===== config.mk =====
export PLATFORM = ihp-sg13g2
export DESIGN_NAME = key_input_ctrl
export DESIGN_NICKNAME = d
export VERILOG_FILES = /design/src/rtl/key_input_ctrl.sv
export SDC_FILE = /design/constraint.sdc
export NUM_CORES = 1
export LEC_CHECK = 0
export ABC_AREA = 1
export ABC_CLOCK_PERIOD_IN_PS = 1800
export BUFFER_PORTS_ARGS = -buffer_cell sg13g2_buf_2
export CAP_MARGIN = 20
export CORE_MARGIN = 20
export CORE_UTILIZATION = 50
export DETAILED_ROUTE_END_ITERATION = 12
export PLACE_DENSITY = 0.83
export SYNTH_ARGS = -nofsm -noshare
export SYNTH_HDL_FRONTEND = slang
export SYNTH_SLANG_ARGS = --single-unit

===== constraint.sdc =====
create_clock -name i_clk -period 1.8 [get_ports i_clk]
set_input_delay 0.18 -clock i_clk [delete_from_list [all_inputs] [get_ports i_clk]]
set_output_delay 0.18 -clock i_clk [all_outputs]
set_load 0.02 [all_outputs]

===== src/rtl/key_input_ctrl.sv =====
// Key-input sequencer: scanner clock/enable, key handshake into a small FIFO,
// and decode of buffered keys into cursor moves, placement requests and passes.
module key_input_ctrl #(
  parameter int SCAN_DIV   = 50000,
  parameter int BOARD_SIZE = 19,
  parameter int FIFO_DEPTH = 4
) (
  input  logic       i_clk,
  input  logic       i_rst,
  input  logic       i_enable,
  output logic       o_scan_clk,
  output logic       o_kb_en,
  input  logic       i_key_valid,
  input  logic [3:0] i_pressed_index,
  output logic       o_key_received,
  output logic [4:0] o_cursor_x,
  output logic [4:0] o_cursor_y,
  output logic       o_player,
  output logic       o_place_req,
  output logic [4:0] o_place_x,
  output logic [4:0] o_place_y,
  input  logic       i_place_ack,
  input  logic       i_place_ok,
  output logic       o_pass_pulse
);

  localparam int DIV_W = (SCAN_DIV > 1) ? $clog2(SCAN_DIV) : 1;
  localparam int AW    = $clog2(FIFO_DEPTH);
  localparam logic [DIV_W-1:0] DIV_LAST = DIV_W'(SCAN_DIV - 1);
  localparam logic [4:0] C_MAX = 5'(BOARD_SIZE - 1);
  localparam logic [4:0] C_MID = 5'(BOARD_SIZE / 2);

  typedef enum logic [1:0] {S_IDLE, S_DECODE, S_PLACE_WAIT} state_t;

  state_t           r_state;
  logic [DIV_W-1:0] r_div_cnt;
  logic             r_scan_clk;
  logic             r_kb_en;
  logic [3:0]       r_fifo_mem [FIFO_DEPTH];
  logic [AW:0]      r_wr_ptr;
  logic [AW:0]      r_rd_ptr;
  logic             r_key_received;
  logic [3:0]       r_code;
  logic [4:0]       r_cur_x;
  logic [4:0]       r_cur_y;
  logic             r_player;
  logic             r_place_req;
  logic [4:0]       r_place_x;
  logic [4:0]       r_place_y;
  logic             r_pass_pulse;

  logic w_empty;
  logic w_full;
  logic w_push;

  // Pointers carry one extra wrap bit so full and empty are distinguishable.
  assign w_empty = (r_wr_ptr == r_rd_ptr);
  assign w_full  = (r_wr_ptr[AW] != r_rd_ptr[AW]) &&
                   (r_wr_ptr[AW-1:0] == r_rd_ptr[AW-1:0]);
  assign w_push  = i_enable && i_key_valid && !r_key_received && !w_full;

  always_ff @(posedge i_clk) begin
    if (i_rst) begin
      r_div_cnt  <= '0;
      r_scan_clk <= 1'b0;
      r_kb_en    <= 1'b0;
    end else begin
      r_kb_en <= i_enable;
      if (r_div_cnt == DIV_LAST) begin
        r_div_cnt  <= '0;
        r_scan_clk <= ~r_scan_clk;
      end else begin
        r_div_cnt <= r_div_cnt + DIV_W'(1);
      end
    end
  end

  always_ff @(posedge i_clk) begin
    if (w_push) r_fifo_mem[r_wr_ptr[AW-1:0]] <= i_pressed_index;
  end

  always_ff @(posedge i_clk) begin
    if (i_rst) begin
      r_state        <= S_IDLE;
      r_wr_ptr       <= '0;
      r_rd_ptr       <= '0;
      r_key_received <= 1'b0;
      r_code         <= 4'h0;
      r_cur_x        <= C_MID;
      r_cur_y        <= C_MID;
      r_player       <= 1'b0;
      r_place_req    <= 1'b0;
      r_place_x      <= 5'd0;
      r_place_y      <= 5'd0;
      r_pass_pulse   <= 1'b0;
    end else if (!i_enable) begin
      // Game paused: abandon any pending request and queued keys, keep the position.
      r_state        <= S_IDLE;
      r_wr_ptr       <= '0;
      r_rd_ptr       <= '0;
      r_key_received <= 1'b0;
      r_place_req    <= 1'b0;
      r_pass_pulse   <= 1'b0;
    end else begin
      r_key_received <= w_push;
      r_pass_pulse   <= 1'b0;
      if (w_push) r_wr_ptr <= r_wr_ptr + 1'b1;
      case (r_state)
        S_IDLE: begin
          if (!w_empty) begin
            r_code   <= r_fifo_mem[r_rd_ptr[AW-1:0]];
            r_rd_ptr <= r_rd_ptr + 1'b1;
            r_state  <= S_DECODE;
          end
        end
        S_DECODE: begin
          r_state <= S_IDLE;
          case (r_code)
            4'h1: if (r_cur_y != 5'd0)  r_cur_y <= r_cur_y - 5'd1;
            4'h9: if (r_cur_y != C_MAX) r_cur_y <= r_cur_y + 5'd1;
            4'h4: if (r_cur_x != 5'd0)  r_cur_x <= r_cur_x - 5'd1;
            4'h6: if (r_cur_x != C_MAX) r_cur_x <= r_cur_x + 5'd1;
            4'hC: begin
              r_cur_x <= C_MID;
              r_cur_y <= C_MID;
            end
            4'hF: begin
              r_pass_pulse <= 1'b1;
              r_player     <= ~r_player;
            end
            4'h5: begin
              r_place_x   <= r_cur_x;
              r_place_y   <= r_cur_y;
              r_place_req <= 1'b1;
              r_state     <= S_PLACE_WAIT;
            end
            default: ;
          endcase
        end
        S_PLACE_WAIT: begin
          if (i_place_ack) begin
            r_place_req <= 1'b0;
            if (i_place_ok) r_player <= ~r_player;
            r_state <= S_IDLE;
          end
        end
        default: r_state <= S_IDLE;
      endcase
    end
  end

  assign o_scan_clk     = r_scan_clk;
  assign o_kb_en        = r_kb_en;
  assign o_key_received = r_key_received;
  assign o_cursor_x     = r_cur_x;
  assign o_cursor_y     = r_cur_y;
  assign o_player       = r_player;
  assign o_place_req    = r_place_req;
  assign o_place_x      = r_place_x;
  assign o_place_y      = r_place_y;
  assign o_pass_pulse   = r_pass_pulse;

endmodule

==> results of run 1 <==
[layer usage]
metal   vias to the layer above  global-route usage  part of all wire
Metal1                     1635                   -                 -
Metal2                     1272              0.1626              0.56
Metal3                       43             0.09212              0.42
Metal4                        0                   0             0.019
Metal5                        -                   0                 0
[critical path, stage by stage, from the launching register on]
cell	delay [ns]
dfrbpq_1	0.24
inv_8	0.04
nor3_2	0.15
nand4_1	0.29
nor3_2	0.17
nand3_1	0.12
nor3_2	0.15
nand3_1	0.12
nand2_1	0.08
nor2b_2	0.04
[how the worst max path moves through the flow]
stage | startpoint | depth (start not counted) | to
final | r_div_cnt[2]$_SDFF_PP0_ | 9 | r_div_cnt[15]$_SDFF_PP0_
after global routing | r_code[3]$_SDFFE_PP0P_ | 12 | o_cursor_x[2]$_SDFFE_PP0P_
after CTS | r_code[3]$_SDFFE_PP0P_ | 12 | o_cursor_x[2]$_SDFFE_PP0P_
after detailed placement | r_code[3]$_SDFFE_PP0P_ | 12 | o_cursor_x[2]$_SDFFE_PP0P_
after global placement | r_code[3]$_SDFFE_PP0P_ | 12 | o_cursor_x[2]$_SDFFE_PP0P_
after floorplan | r_div_cnt[2]$_SDFF_PP0_ | 9 | r_div_cnt[15]$_SDFF_PP0_
[cells in the mapped netlist (2+ instances only)]
| master | number |
|---|---|
| xnor2_1 | 6 |
| xor2_1 | 2 |
| nand2b_1 | 4 |
| a221oi_1 | 4 |
| nand3_1 | 23 |
| nor2_1 | 50 |
| inv_1 | 66 |
| nand2_2 | 6 |
| buf_1 | 10 |
| nor3_1 | 28 |
| nand2_1 | 60 |
| dfrbpq_1 | 70 |
| nor3_2 | 4 |
| o21ai_1 | 45 |
| a21oi_1 | 37 |
| nor2b_1 | 5 |
[logic make-up (layout without fill, tap and decap cells)]
kind of cell,Yosys count,in the layout,share of synthesized area
buffers and inverters,77,139,0.07072
flip-flops,70,70,0.5389
XOR/XNOR,8,8,0.01825
AO/OA/AOI/OAI,89,89,0.1320
AND/OR/NAND/NOR,184,184,0.2390
other,1,70,0.001141
[per-stage QoR]
step / cell area, um^2 / cells
global route: 7628 / 560
finish: 7628 / 560
global placement: 7181 / 533
CTS: 7628 / 560
floorplan: 6864 / 498
detailed placement: 7181 / 533
[registers in the layout, summed over array words and instances (netlist names)]
signal and count:
r_code 4, r_rd_ptr 3, o_key_received 1, o_place_req 1
o_scan_clk 1, o_kb_en 1, o_cursor_y 5, o_pass_pulse 1
r_fifo_mem 16, o_player 1, r_state 2, r_wr_ptr 3
r_div_cnt 16, o_place_y 5, o_cursor_x 5, o_place_x 5
[area by class of cell]
class	instances	area share
Clock inverter	10	0.007136
Sequential cell	70	0.4496
Multi-Input combinational cell	281	0.3247
Timing Repair Buffer	45	0.05114
Tie cell	70	0.06660
Inverter	67	0.04948
Clock buffer	17	0.05138
[report_power, final]
part           total [mW]  internal (mW)  switching (mW)
clock                1.11          0.686           0.421
sequential           2.17           2.15          0.0189
combinational       0.120         0.0394          0.0804
total                3.40           2.88           0.521
==> metrics.md, run 1 <==
| Metric | Value |
|---|---|
| Run status | `finished, violations left` |
| Failing checks | `max-fanout violations` |
| Clock skew | `between 0.009 and 0.01 ns` |
| Via count | `2950` |
| Share of layout cells above drive strength 1 | `0.1161` |
| Sequential area share after synthesis | `0.5389` |
| Metal3 Wirelength | `4204 um` |
| Synth unique cells | `25` |
| Root buffer cell | `buf_4` |
| CTS max path bufs | `2` |
| Area Growth Syn to Fin | `19.87%` |
| Top FF cell, synth | `dfrbpq_1` |
| Hold Crit Start | `i_rst` |
| Fin. max-slew vios | `0` |
| Wire length per cell | `18.05 um` |
| Top post-synthesis cells by area | `dfrbpq_1 54%, nand2_1 6.8%, o21ai_1 6.4%` |
| Final nets | `562` |
| # Post-CTS Setup Buffers | `0` |
| Worst r2r path cells | `9` |
| Post-DP HPWL | `around 8000 um` |
| Initial antenna violation count | `0` |
| Critical Path Start Type | `flip-flop` |
| Floorplan row count | `29` |
| Max transition margin | `0.8557` |
| Remaining DRCs | `0` |
| Congestion Overflow GR | `0` |
| Overall power | `3.399 mW` |
| Commonest non-fill, non-tap cell in the layout | `inv_1` |
| Total CTS buffers | `17` |
| Max_cap viols | `0` |
| Worst Hold Class | `input pin to flip-flop` |
| R2R setup slack | `0.30 ns` |
| R2r startpoint | `r_div_cnt[2]$_SDFF_PP0_` |
| Detailed-routing wirelength on Metal2 | `around 5700 um` |
| Number of global-route vias before repair | `2919` |
| Metal4 Wirelength | `~200 um` |
| Area leader, netlist | `dfrbpq_1` |
| Minimum clock period | `1.502 ns` |
| # diodes | `0` |
| FF/Latch Area | `3429 um^2` |
| First drt pass iteration count | `4` |
| Starting Density | `0.5168` |
| Unrepaired setup endpoints after global routing | `no` |
| Worst-Margin Slew | `0.3618 ns` |
| Syn Std Cell Area | `6363 um^2` |
| Hold-fix buffers at CTS | `0` |
| CP required | `2.02 ns` |
| P per Cell Area | `445.5 nW/um^2` |
| CP max FO | `5` |
| DR vias/cell | `5.268` |
| Post_cts resized | `0` |
| Die Span Y | `between 150 and 200 um` |
| Final Hold Fails | `0` |
| WHS Endpoint | `o_cursor_y[2]$_SDFFE_PP0P_` |
| Reg clk slew, reported paths | `0.03 ns` |
| Final setup margin | `slightly below 0.3 ns` |
| RePlAce Congestion | `0.4960` |
| Setup CP Type | `flip-flop to flip-flop` |
| Clock sink count | `70` |
| Critical Path Sink Type | `flip-flop` |
| Mapped Avg Cell Area | `14.83 um^2` |
| Synthesized instance count | `429` |
| I/O pin total | `36` |
| Fin crit share | `0.8346` |
| # fillers | `660` |
| # setup viols final | `0` |
| Synth top area share | `0.5389` |
| Max-fanout violation count | `1` |
| Detailed Route Iter0 Violations | `128` |
| Core Region | `~12000 um^2` |
| CTS tree | `built` |
| Static leakage | `approximately 320 nW` |
| Die area | `23350 um^2` |
| Reg2reg end | `r_div_cnt[15]$_SDFF_PP0_` |
| Multi-input combinational cell area | `2477 um^2` |
| Seq cells post-synth | `70` |
| Final setup TNS | `0 ns` |
| I/O Buffers | `35` |
| First-pass GRT wire length | `16670 um` |
| CTS HTree Levels | `4` |
| Most frequent cells in the layout | `76 x inv_1, 70 x dfrbpq_1, 70 x tiehi` |
| Fmax | `roughly 0.67 GHz` |
| Synth warn | `1` |
| Setup slack after placement | `about 0.29 ns` |
| CP arrival | `between 1.5 and 2 ns` |
| Hold_ws | `0.02334 ns` |
| Final wirelength | `10110 um` |
| VDD IR max | `8.814 mV` |
| Worst skew pair latency | `0.34 ns` |
| Largest net degree at the start of global routing | `17` |
| Post-route ant nets | `0` |
| Number of tapcells | `0` |
| Hold depth | `2` |
| Final Util | `0.6195` |
| Die X | `152.8 um` |
| All-Layer GR Usage | `0.06154` |
No activity file was read; power rests on OpenSTA's default activity.
==> run 2: changes to the inputs <==
- ABC_AREA: 1 -> 0
- ABC_CLOCK_PERIOD_IN_PS: 1800 -> 1500
- clock period: 1.8 -> 1.5 ns (I/O delays scaled with it)
==> metrics.md, run 2 <==
| Metric | Value |
|---|---|
| Detailed-routing wirelength on Metal2 | `5678 um (was 5706 um)` |
| Number of tapcells | `0 (unchanged)` |
| Synth top area share | `0.5157 (was 0.5389)` |
| Top post-synthesis cells by area | `dfrbpq_1 52%, mux2_1 5.5%, nor2_1 3.9% (was dfrbpq_1 54%, nand2_1 6.8%, o21ai_1 6.4%)` |
| Sw Ratio | `0.1510 (was 0.1532)` |
| Die X | `155.3 um (was 152.8 um)` |
| Fin crit share | `0.8623 (was 0.8346)` |
| Congestion Overflow GR | `0 (unchanged)` |
| Synth unique cells | `35 (was 25)` |
| All-Layer GR Usage | `0.06168 (was 0.06154)` |
| Critical Path Start Type | `flip-flop (unchanged)` |
| Remaining DRCs | `0 (unchanged)` |
| Seq cells post-synth | `70 (unchanged)` |
| Die area | `24130 um^2 (was 23350 um^2)` |
| CTS HTree Levels | `4 (unchanged)` |
| Initial antenna violation count | `0 (unchanged)` |
| Final setup TNS | `0 ns (unchanged)` |
| Root buffer cell | `buf_4 (unchanged)` |
| I/O Buffers | `35 (unchanged)` |
| Post-DP HPWL | `8067 um (was 7956 um)` |
| Minimum clock period | `1.293 ns (was 1.502 ns)` |
| Final Hold Fails | `0 (unchanged)` |
| Final nets | `512 (was 562)` |
| P per Cell Area | `519.8 nW/um^2 (was 445.5 nW/um^2)` |
| Clock skew | `0.009406 ns (was 0.009782 ns)` |
| Mapped Avg Cell Area | `17.83 um^2 (was 14.83 um^2)` |
| Critical Path, Cell by Cell | `nor2b_2 > nand2_1 > a221oi_1 > buf_1 > nand4_1 > a21o_1 (was inv_8 > nor3_2 > nand4_1 > nor3_2 > nand3_1 > nor3_2 > nand3_1 > nand2_1 > nor2b_2)` |
| Sequential area share after synthesis | `0.5157 (was 0.5389)` |
| Most frequent cells in the layout | `70 x dfrbpq_1, 70 x tiehi, 36 x nor2_1 (was 76 x inv_1, 70 x dfrbpq_1, 70 x tiehi)` |
| Combinational power share | `0.038 (was 0.035)` |
| Worst r2r path cells | `6 (was 9)` |
| Number of global-route vias before repair | `2830 (was 2919)` |
| Total CTS buffers | `17 (unchanged)` |
| Final wirelength | `10400 um (was 10110 um)` |
| WHS Endpoint | `r_fifo_mem[2][0]$_DFFE_PP_ (was o_cursor_y[2]$_SDFFE_PP0P_)` |
| Fin. max-slew vios | `0 (unchanged)` |
| Fmax | `0.7732 GHz (was 0.6656 GHz)` |
| Hold depth | `2 (unchanged)` |
| Top-count cell post-synth | `dfrbpq_1 (unchanged)` |
| Starting Density | `0.5288 (was 0.5168)` |
| Worst-path cell with the longest stage delay | `dfrbpq_1 (was nand4_1)` |
| CP arrival | `1.51 ns (was 1.73 ns)` |
| Placed instance count | `482 (was 533)` |
| Synth warn | `1 (unchanged)` |
| Sequential share of power | `0.637 (was 0.639)` |
| # setup viols final | `0 (unchanged)` |
| GRT Max-Usage Layer | `Metal2 (unchanged)` |
| CTS max path bufs | `2 (unchanged)` |
| DR vias/cell | `5.527 (was 5.268)` |
| Static leakage | `327.7 nW (was 322.6 nW)` |
| I/O pin total | `36 (unchanged)` |
| First-pass GRT wire length | `16990 um (was 16670 um)` |
| Reg clk slew, reported paths | `0.03 ns (about the same)` |
| Metal2 Track Usage GR | `0.1597 (was 0.1626)` |
| Worst Hold Class | `input pin to flip-flop (unchanged)` |
| Fin cells | `510 (was 560)` |
| Run status | `finished, violations left (unchanged)` |
| Synth top cells by count | `70 x dfrbpq_1, 36 x nor2_1, 35 x nand2_1 (was 70 x dfrbpq_1, 66 x inv_1, 60 x nand2_1)` |
| CP required | `1.71 ns (was 2.02 ns)` |
| # fillers | `651 (was 660)` |
| Unrepaired setup endpoints after global routing | `no (unchanged)` |
| R2R setup slack | `0.21 ns (was 0.30 ns)` |
| Share of layout cells above drive strength 1 | `0.1157 (was 0.1161)` |
| CP max FO | `8 (was 5)` |
| Die Span Y | `155.3 um (was 152.8 um)` |
| Clock power frac | `0.326 (about the same)` |
| Hold_ws | `0.03674 ns (was 0.02334 ns)` |
| Failing checks | `max-fanout violations (unchanged)` |
| Syn Std Cell Area | `6650 um^2 (was 6363 um^2)` |
| Post-route ant nets | `0 (unchanged)` |
| Wire length per cell | `20.39 um (was 18.05 um)` |
| Worst skew pair latency | `0.33 ns (was 0.34 ns)` |
| Post_cts resized | `0 (unchanged)` |
| P_int | `3.490 mW (was 2.878 mW)` |
| Area Growth Syn to Fin | `18.94% (was 19.87%)` |
| Detailed Route Iter0 Violations | `202 (was 128)` |
| VDD IR max | `22.01 mV (was 8.814 mV)` |
| Synthesized instance count | `373 (was 429)` |
| Max transition margin | `0.8315 (was 0.8557)` |
| Metal3 Wirelength | `4401 um (was 4204 um)` |
| Metal4 Wirelength | `320 um (was 197 um)` |
| First drt pass iteration count | `4 (unchanged)` |
| Metal4 Resource Use GR | `0 (unchanged)` |
| Setup CP Type | `flip-flop to flip-flop (unchanged)` |
| R2r startpoint | `r_code[2]$_SDFFE_PP0P_ (was r_div_cnt[2]$_SDFF_PP0_)` |
| Area leader, netlist | `dfrbpq_1 (unchanged)` |
| Core Region | `12580 um^2 (was 12310 um^2)` |
| Clock sink count | `70 (unchanged)` |
| Worst-Margin Slew | `0.4226 ns (was 0.3618 ns)` |
| Hold Crit Start | `i_pressed_index[0] (was i_rst)` |
| Critical Path Sink Type | `flip-flop (unchanged)` |
| Max-fanout violation count | `1 (unchanged)` |
| Sw Pwr | `0.6206 mW (was 0.5207 mW)` |
| Largest net degree at the start of global routing | `17 (unchanged)` |
| Via count | `2819 (was 2950)` |
| CTS tree | `built (unchanged)` |
| Reg2reg end | `o_cursor_y[3]$_SDFFE_PP1P_ (was r_div_cnt[15]$_SDFF_PP0_)` |
| Metal3 usage | `0.09489 (was 0.09212)` |
| Critical path's largest stage delay | `0.24 ns (was 0.29 ns)` |
| Top FF cell, synth | `dfrbpq_1 (unchanged)` |
| # diodes | `0 (unchanged)` |
| Max_cap viols | `0 (unchanged)` |
| Floorplan row count | `29 (unchanged)` |
| RePlAce Congestion | `0.4869 (was 0.4960)` |
[run 2: cell types whose count changed in the layout (fill, tap and decap cells not counted), moves of 9 or more]
cell     before  now
nand2_1      60   35
inv_1        76   24
xor2_1        2   11
nand4_1       1   11
mux2_1        0   20
nor3_1       28   13
and2_1        0    9
buf_1        10   26
o21ai_1      45   12
a21oi_1      37   23
nor2_1       50   36
[run 2: layer usage]
layer   vias to the layer above  part of all wire
Metal1                     1546                 -
Metal2                     1217              0.55
Metal3                       56              0.42
Metal4                        0             0.031
Metal5                        -                 0
[run 2: critical path: cells and delay by family (launching register included)]
kind,cells,cell delay (ns)
simple gates,3,0.42
compound gates,2,0.33
flops,1,0.24
buf+inv,1,0.18
[run 2: worst max path at each step]
stage	startpoint	endpoint	cells after the start	slack [ns]
final	r_code[2]$_SDFFE_PP0P_	o_cursor_y[3]$_SDFFE_PP1P_	6	0.21
after CTS	r_code[2]$_SDFFE_PP0P_	o_cursor_y[3]$_SDFFE_PP1P_	6	0.22
after global placement	r_code[1]$_SDFFE_PP0P_	o_cursor_x[4]$_SDFFE_PP0P_	6	0.30
after floorplan	r_code[2]$_SDFFE_PP0P_	o_cursor_y[3]$_SDFFE_PP1P_	6	0.42
after global routing	r_code[2]$_SDFFE_PP0P_	o_cursor_y[3]$_SDFFE_PP1P_	6	0.12
after detailed placement	r_code[2]$_SDFFE_PP0P_	o_cursor_y[3]$_SDFFE_PP1P_	6	0.23
[run 2: cells by family (layout without fill, tap and decap cells)]
kind of cell | after synthesis | count (layout) | synth area share
flip-flops | 70 | 70 | 0.5157
AO/OA/AOI/OAI | 49 | 49 | 0.07392
other | 1 | 70 | 0.001091
buffers and inverters | 35 | 103 | 0.04311
XOR/XNOR | 25 | 25 | 0.05457
multiplexers | 24 | 24 | 0.07749
AND/OR/NAND/NOR | 169 | 169 | 0.2341
[run 2: power groups by stage]
stage / clock, mW / combinational (mW) / sequential (mW)
finish: 1.34 / 0.154 / 2.62
CTS: 1.38 / 0.153 / 2.62
global placement: 0 / 0.147 / 2.64
floorplan: 0 / 0.119 / 2.63
detailed placement: 0 / 0.150 / 2.64
global route: 1.45 / 0.171 / 2.62
[run 2: final cells by class]
class / instances / area, um^2 / share of cell area
clock buffer: 17 / 391.9 / 0.04955
tie: 70 / 508.0 / 0.06423
timing repair buffer: 62 / 522.5 / 0.06607
sequential: 70 / 3429 / 0.4336
multi-input combinational: 267 / 2927 / 0.3700
inverter: 14 / 76.20 / 0.009635
clock inverter: 10 / 54.43 / 0.006882
[run 2: timing repair]
action | CTS | global route
hold buffers | 1 | 0
hold endpoints to repair | 3 | 0
setup buffers | 0 | 0
[run 2: metrics by stage]
stage / area [um^2] / util / power, mW / setup slack [ns]
after floorplan: 7151 / - / 2.754 / 0.4158
after detailed placement: 7446 / 0.5921 / 2.793 / 0.2293
after CTS: 7909 / 0.6289 / 4.147 / 0.2182
final: 7909 / 0.6289 / 4.111 / 0.2066
after global placement: 7446 / 0.5921 / 2.787 / 0.3015
after global routing: 7909 / 0.6289 / 4.246 / 0.1207
==> run 3: changes to the inputs <==
- CORE_ASPECT_RATIO: not set -> 0.5
==> metrics.md, run 3 (synthesis results as in run 2) <==
| Metric | Value |
|---|---|
| Run status | `finished, violations left (unchanged)` |
| Failing checks | `max-fanout violations (unchanged)` |
| Remaining DRCs | `0 (unchanged)` |
| Area Growth Syn to Fin | `24.12% (was 18.94%)` |
| Post_cts resized | `0 (unchanged)` |
| Unrepaired setup endpoints after global routing | `no (unchanged)` |
| CP required | `1.66 ns (was 1.71 ns)` |
| CP arrival | `1.44 ns (was 1.51 ns)` |
| First drt pass iteration count | `4 (unchanged)` |
| Max_cap viols | `0 (unchanged)` |
| Largest net degree at the start of global routing | `17 (unchanged)` |
| Hold depth | `2 (unchanged)` |
| CTS max path bufs | `2 (unchanged)` |
| All-Layer GR Usage | `0.06332 (was 0.06168)` |
| Hold_ws | `0.02164 ns (was 0.03674 ns)` |
| Final nets | `511 (was 512)` |
| Number of global-route vias before repair | `2947 (was 2830)` |
| Fmax | `0.7833 GHz (was 0.7732 GHz)` |
| Critical Path Start Type | `flip-flop (unchanged)` |
| Static leakage | `304.8 nW (was 327.7 nW)` |
| FF/Latch Area | `3429 um^2 (unchanged)` |
| CP max FO | `8 (unchanged)` |
| Starting Density | `0.5406 (was 0.5288)` |
| Clock sink count | `70 (unchanged)` |
| First-pass GRT wire length | `17880 um (was 16990 um)` |
| VDD IR max | `9.419 mV (was 22.01 mV)` |
| Most frequent cells in the layout | `70 x dfrbpq_1, 70 x tiehi, 37 x buf_2 (was 70 x dfrbpq_1, 70 x tiehi, 36 x nor2_1)` |
| Fin. max-slew vios | `0 (unchanged)` |
| CTS HTree Levels | `4 (unchanged)` |
| Wire length per cell | `21.85 um (was 20.39 um)` |
| Post-route ant nets | `0 (unchanged)` |
| Fin crit share | `0.8511 (was 0.8623)` |
| I/O Buffers | `35 (unchanged)` |
| Die area | `24680 um^2 (was 24130 um^2)` |
| Final Hold Fails | `0 (unchanged)` |
| Die X | `203.1 um (was 155.3 um)` |
| Minimum clock period | `1.277 ns (was 1.293 ns)` |
| Worst r2r path cells | `7 (was 6)` |
| # diodes | `0 (unchanged)` |
| # fillers | `580 (was 651)` |
| Max transition margin | `0.8401 (was 0.8315)` |
| # Post-CTS Setup Buffers | `0 (unchanged)` |
| Total CTS buffers | `17 (unchanged)` |
| Reg clk slew, reported paths | `0.03 ns (about the same)` |
| CTS tree | `built (unchanged)` |
| Multi-input combinational cell area | `2927 um^2 (unchanged)` |
| Fin cells | `509 (was 510)` |
| # setup viols final | `0 (unchanged)` |
| Setup CP Type | `flip-flop to flip-flop (unchanged)` |
| Max-fanout violation count | `1 (unchanged)` |
| Worst skew pair latency | `0.29 ns (was 0.33 ns)` |
| Hold-fix buffers at CTS | `0 (was 1)` |
| Worst Hold Class | `input pin to flip-flop (unchanged)` |
| Clock skew | `0.008035 ns (was 0.009406 ns)` |
| DR vias/cell | `5.560 (was 5.527)` |
| Post-DP HPWL | `8233 um (was 8067 um)` |
| RePlAce Congestion | `0.4901 (was 0.4869)` |
| Initial antenna violation count | `0 (unchanged)` |
| Floorplan row count | `20 (was 29)` |
| P per Cell Area | `611.5 nW/um^2 (was 519.8 nW/um^2)` |
| Number of tapcells | `0 (unchanged)` |
| Final setup TNS | `0 ns (unchanged)` |
| Root buffer cell | `buf_8 (was buf_4)` |
| Detailed Route Iter0 Violations | `149 (was 202)` |
| Critical Path Sink Type | `flip-flop (unchanged)` |
| Die Span Y | `121.5 um (was 155.3 um)` |
| Congestion Overflow GR | `0 (unchanged)` |
| Final wirelength | `11120 um (was 10400 um)` |
| Core Region | `12300 um^2 (was 12580 um^2)` |
| Share of layout cells above drive strength 1 | `0.1198 (was 0.1157)` |
| Worst-Margin Slew | `0.4010 ns (was 0.4226 ns)` |
| Via count | `2830 (was 2819)` |
| Placed instance count | `482 (unchanged)` |
| I/O pin total | `36 (unchanged)` |
## run 3: cell types whose count changed in the layout (fill, tap and decap cells not counted)
cell,delta
buf_1,-2
dlygate4sd3_1,-1
buf_8,-15
buf_2,+2
buf_16,+16
buf_4,-1
## run 3: per-stage QoR
stage	area, um^2	total power [mW]	worst slack (ns)	utilization
floorplan	7151	2.754	0.4158	-
global placement	7450	2.791	0.2669	0.6056
detailed placement	7450	2.798	0.2157	0.6056
CTS	8254	5.078	0.2005	0.6709
global route	8254	5.192	0.04626	0.6709
finish	8254	5.047	0.2233	0.6709
## run 3: layer usage
metal   up-vias  GRT usage  routed length, um
Metal3       56    0.09904               4748
Metal2     1236     0.1636               6073
Metal4        0          0                301
Metal5        -          0                  0
Metal1     1538          -                  -
## run 3: worst max-delay path, cell delays in order, from the launching register on
cell and delay [ns]:
dfrbpq_1 0.25, nor2b_2 0.22, nand2_1 0.08, a221oi_1 0.12
buf_1 0.18, buf_1 0.12, nand3_1 0.08, a21oi_1 0.08
## run 3: path summary, 6_finish.rpt
kind | slack, ns | start | to
min reg2reg | 0.30 | o_place_x[0]$_SDFFE_PP0P_ | o_place_x[0]$_SDFFE_PP0P_
min | 0.02 | i_rst | r_div_cnt[0]$_SDFF_PP0_
max | 0.22 | r_code[2]$_SDFFE_PP0P_ | o_cursor_y[1]$_SDFFE_PP0P_
max reg2reg | 0.22 | r_code[2]$_SDFFE_PP0P_ | o_cursor_y[1]$_SDFFE_PP0P_
## run 3: final cells by class
class	count	area share
flip-flops and latches	70	0.4155
multi-input cells	267	0.3546
clock inverters	10	0.006595
repair buffers	61	0.06177
clock buffers	17	0.09079
inverters	14	0.009233
tie cells	70	0.06155
## run 3: power by group
part / switching, mW / internal [mW]
registers: 0.0288 / 2.59
clock network: 0.654 / 1.61
logic: 0.0810 / 0.0768
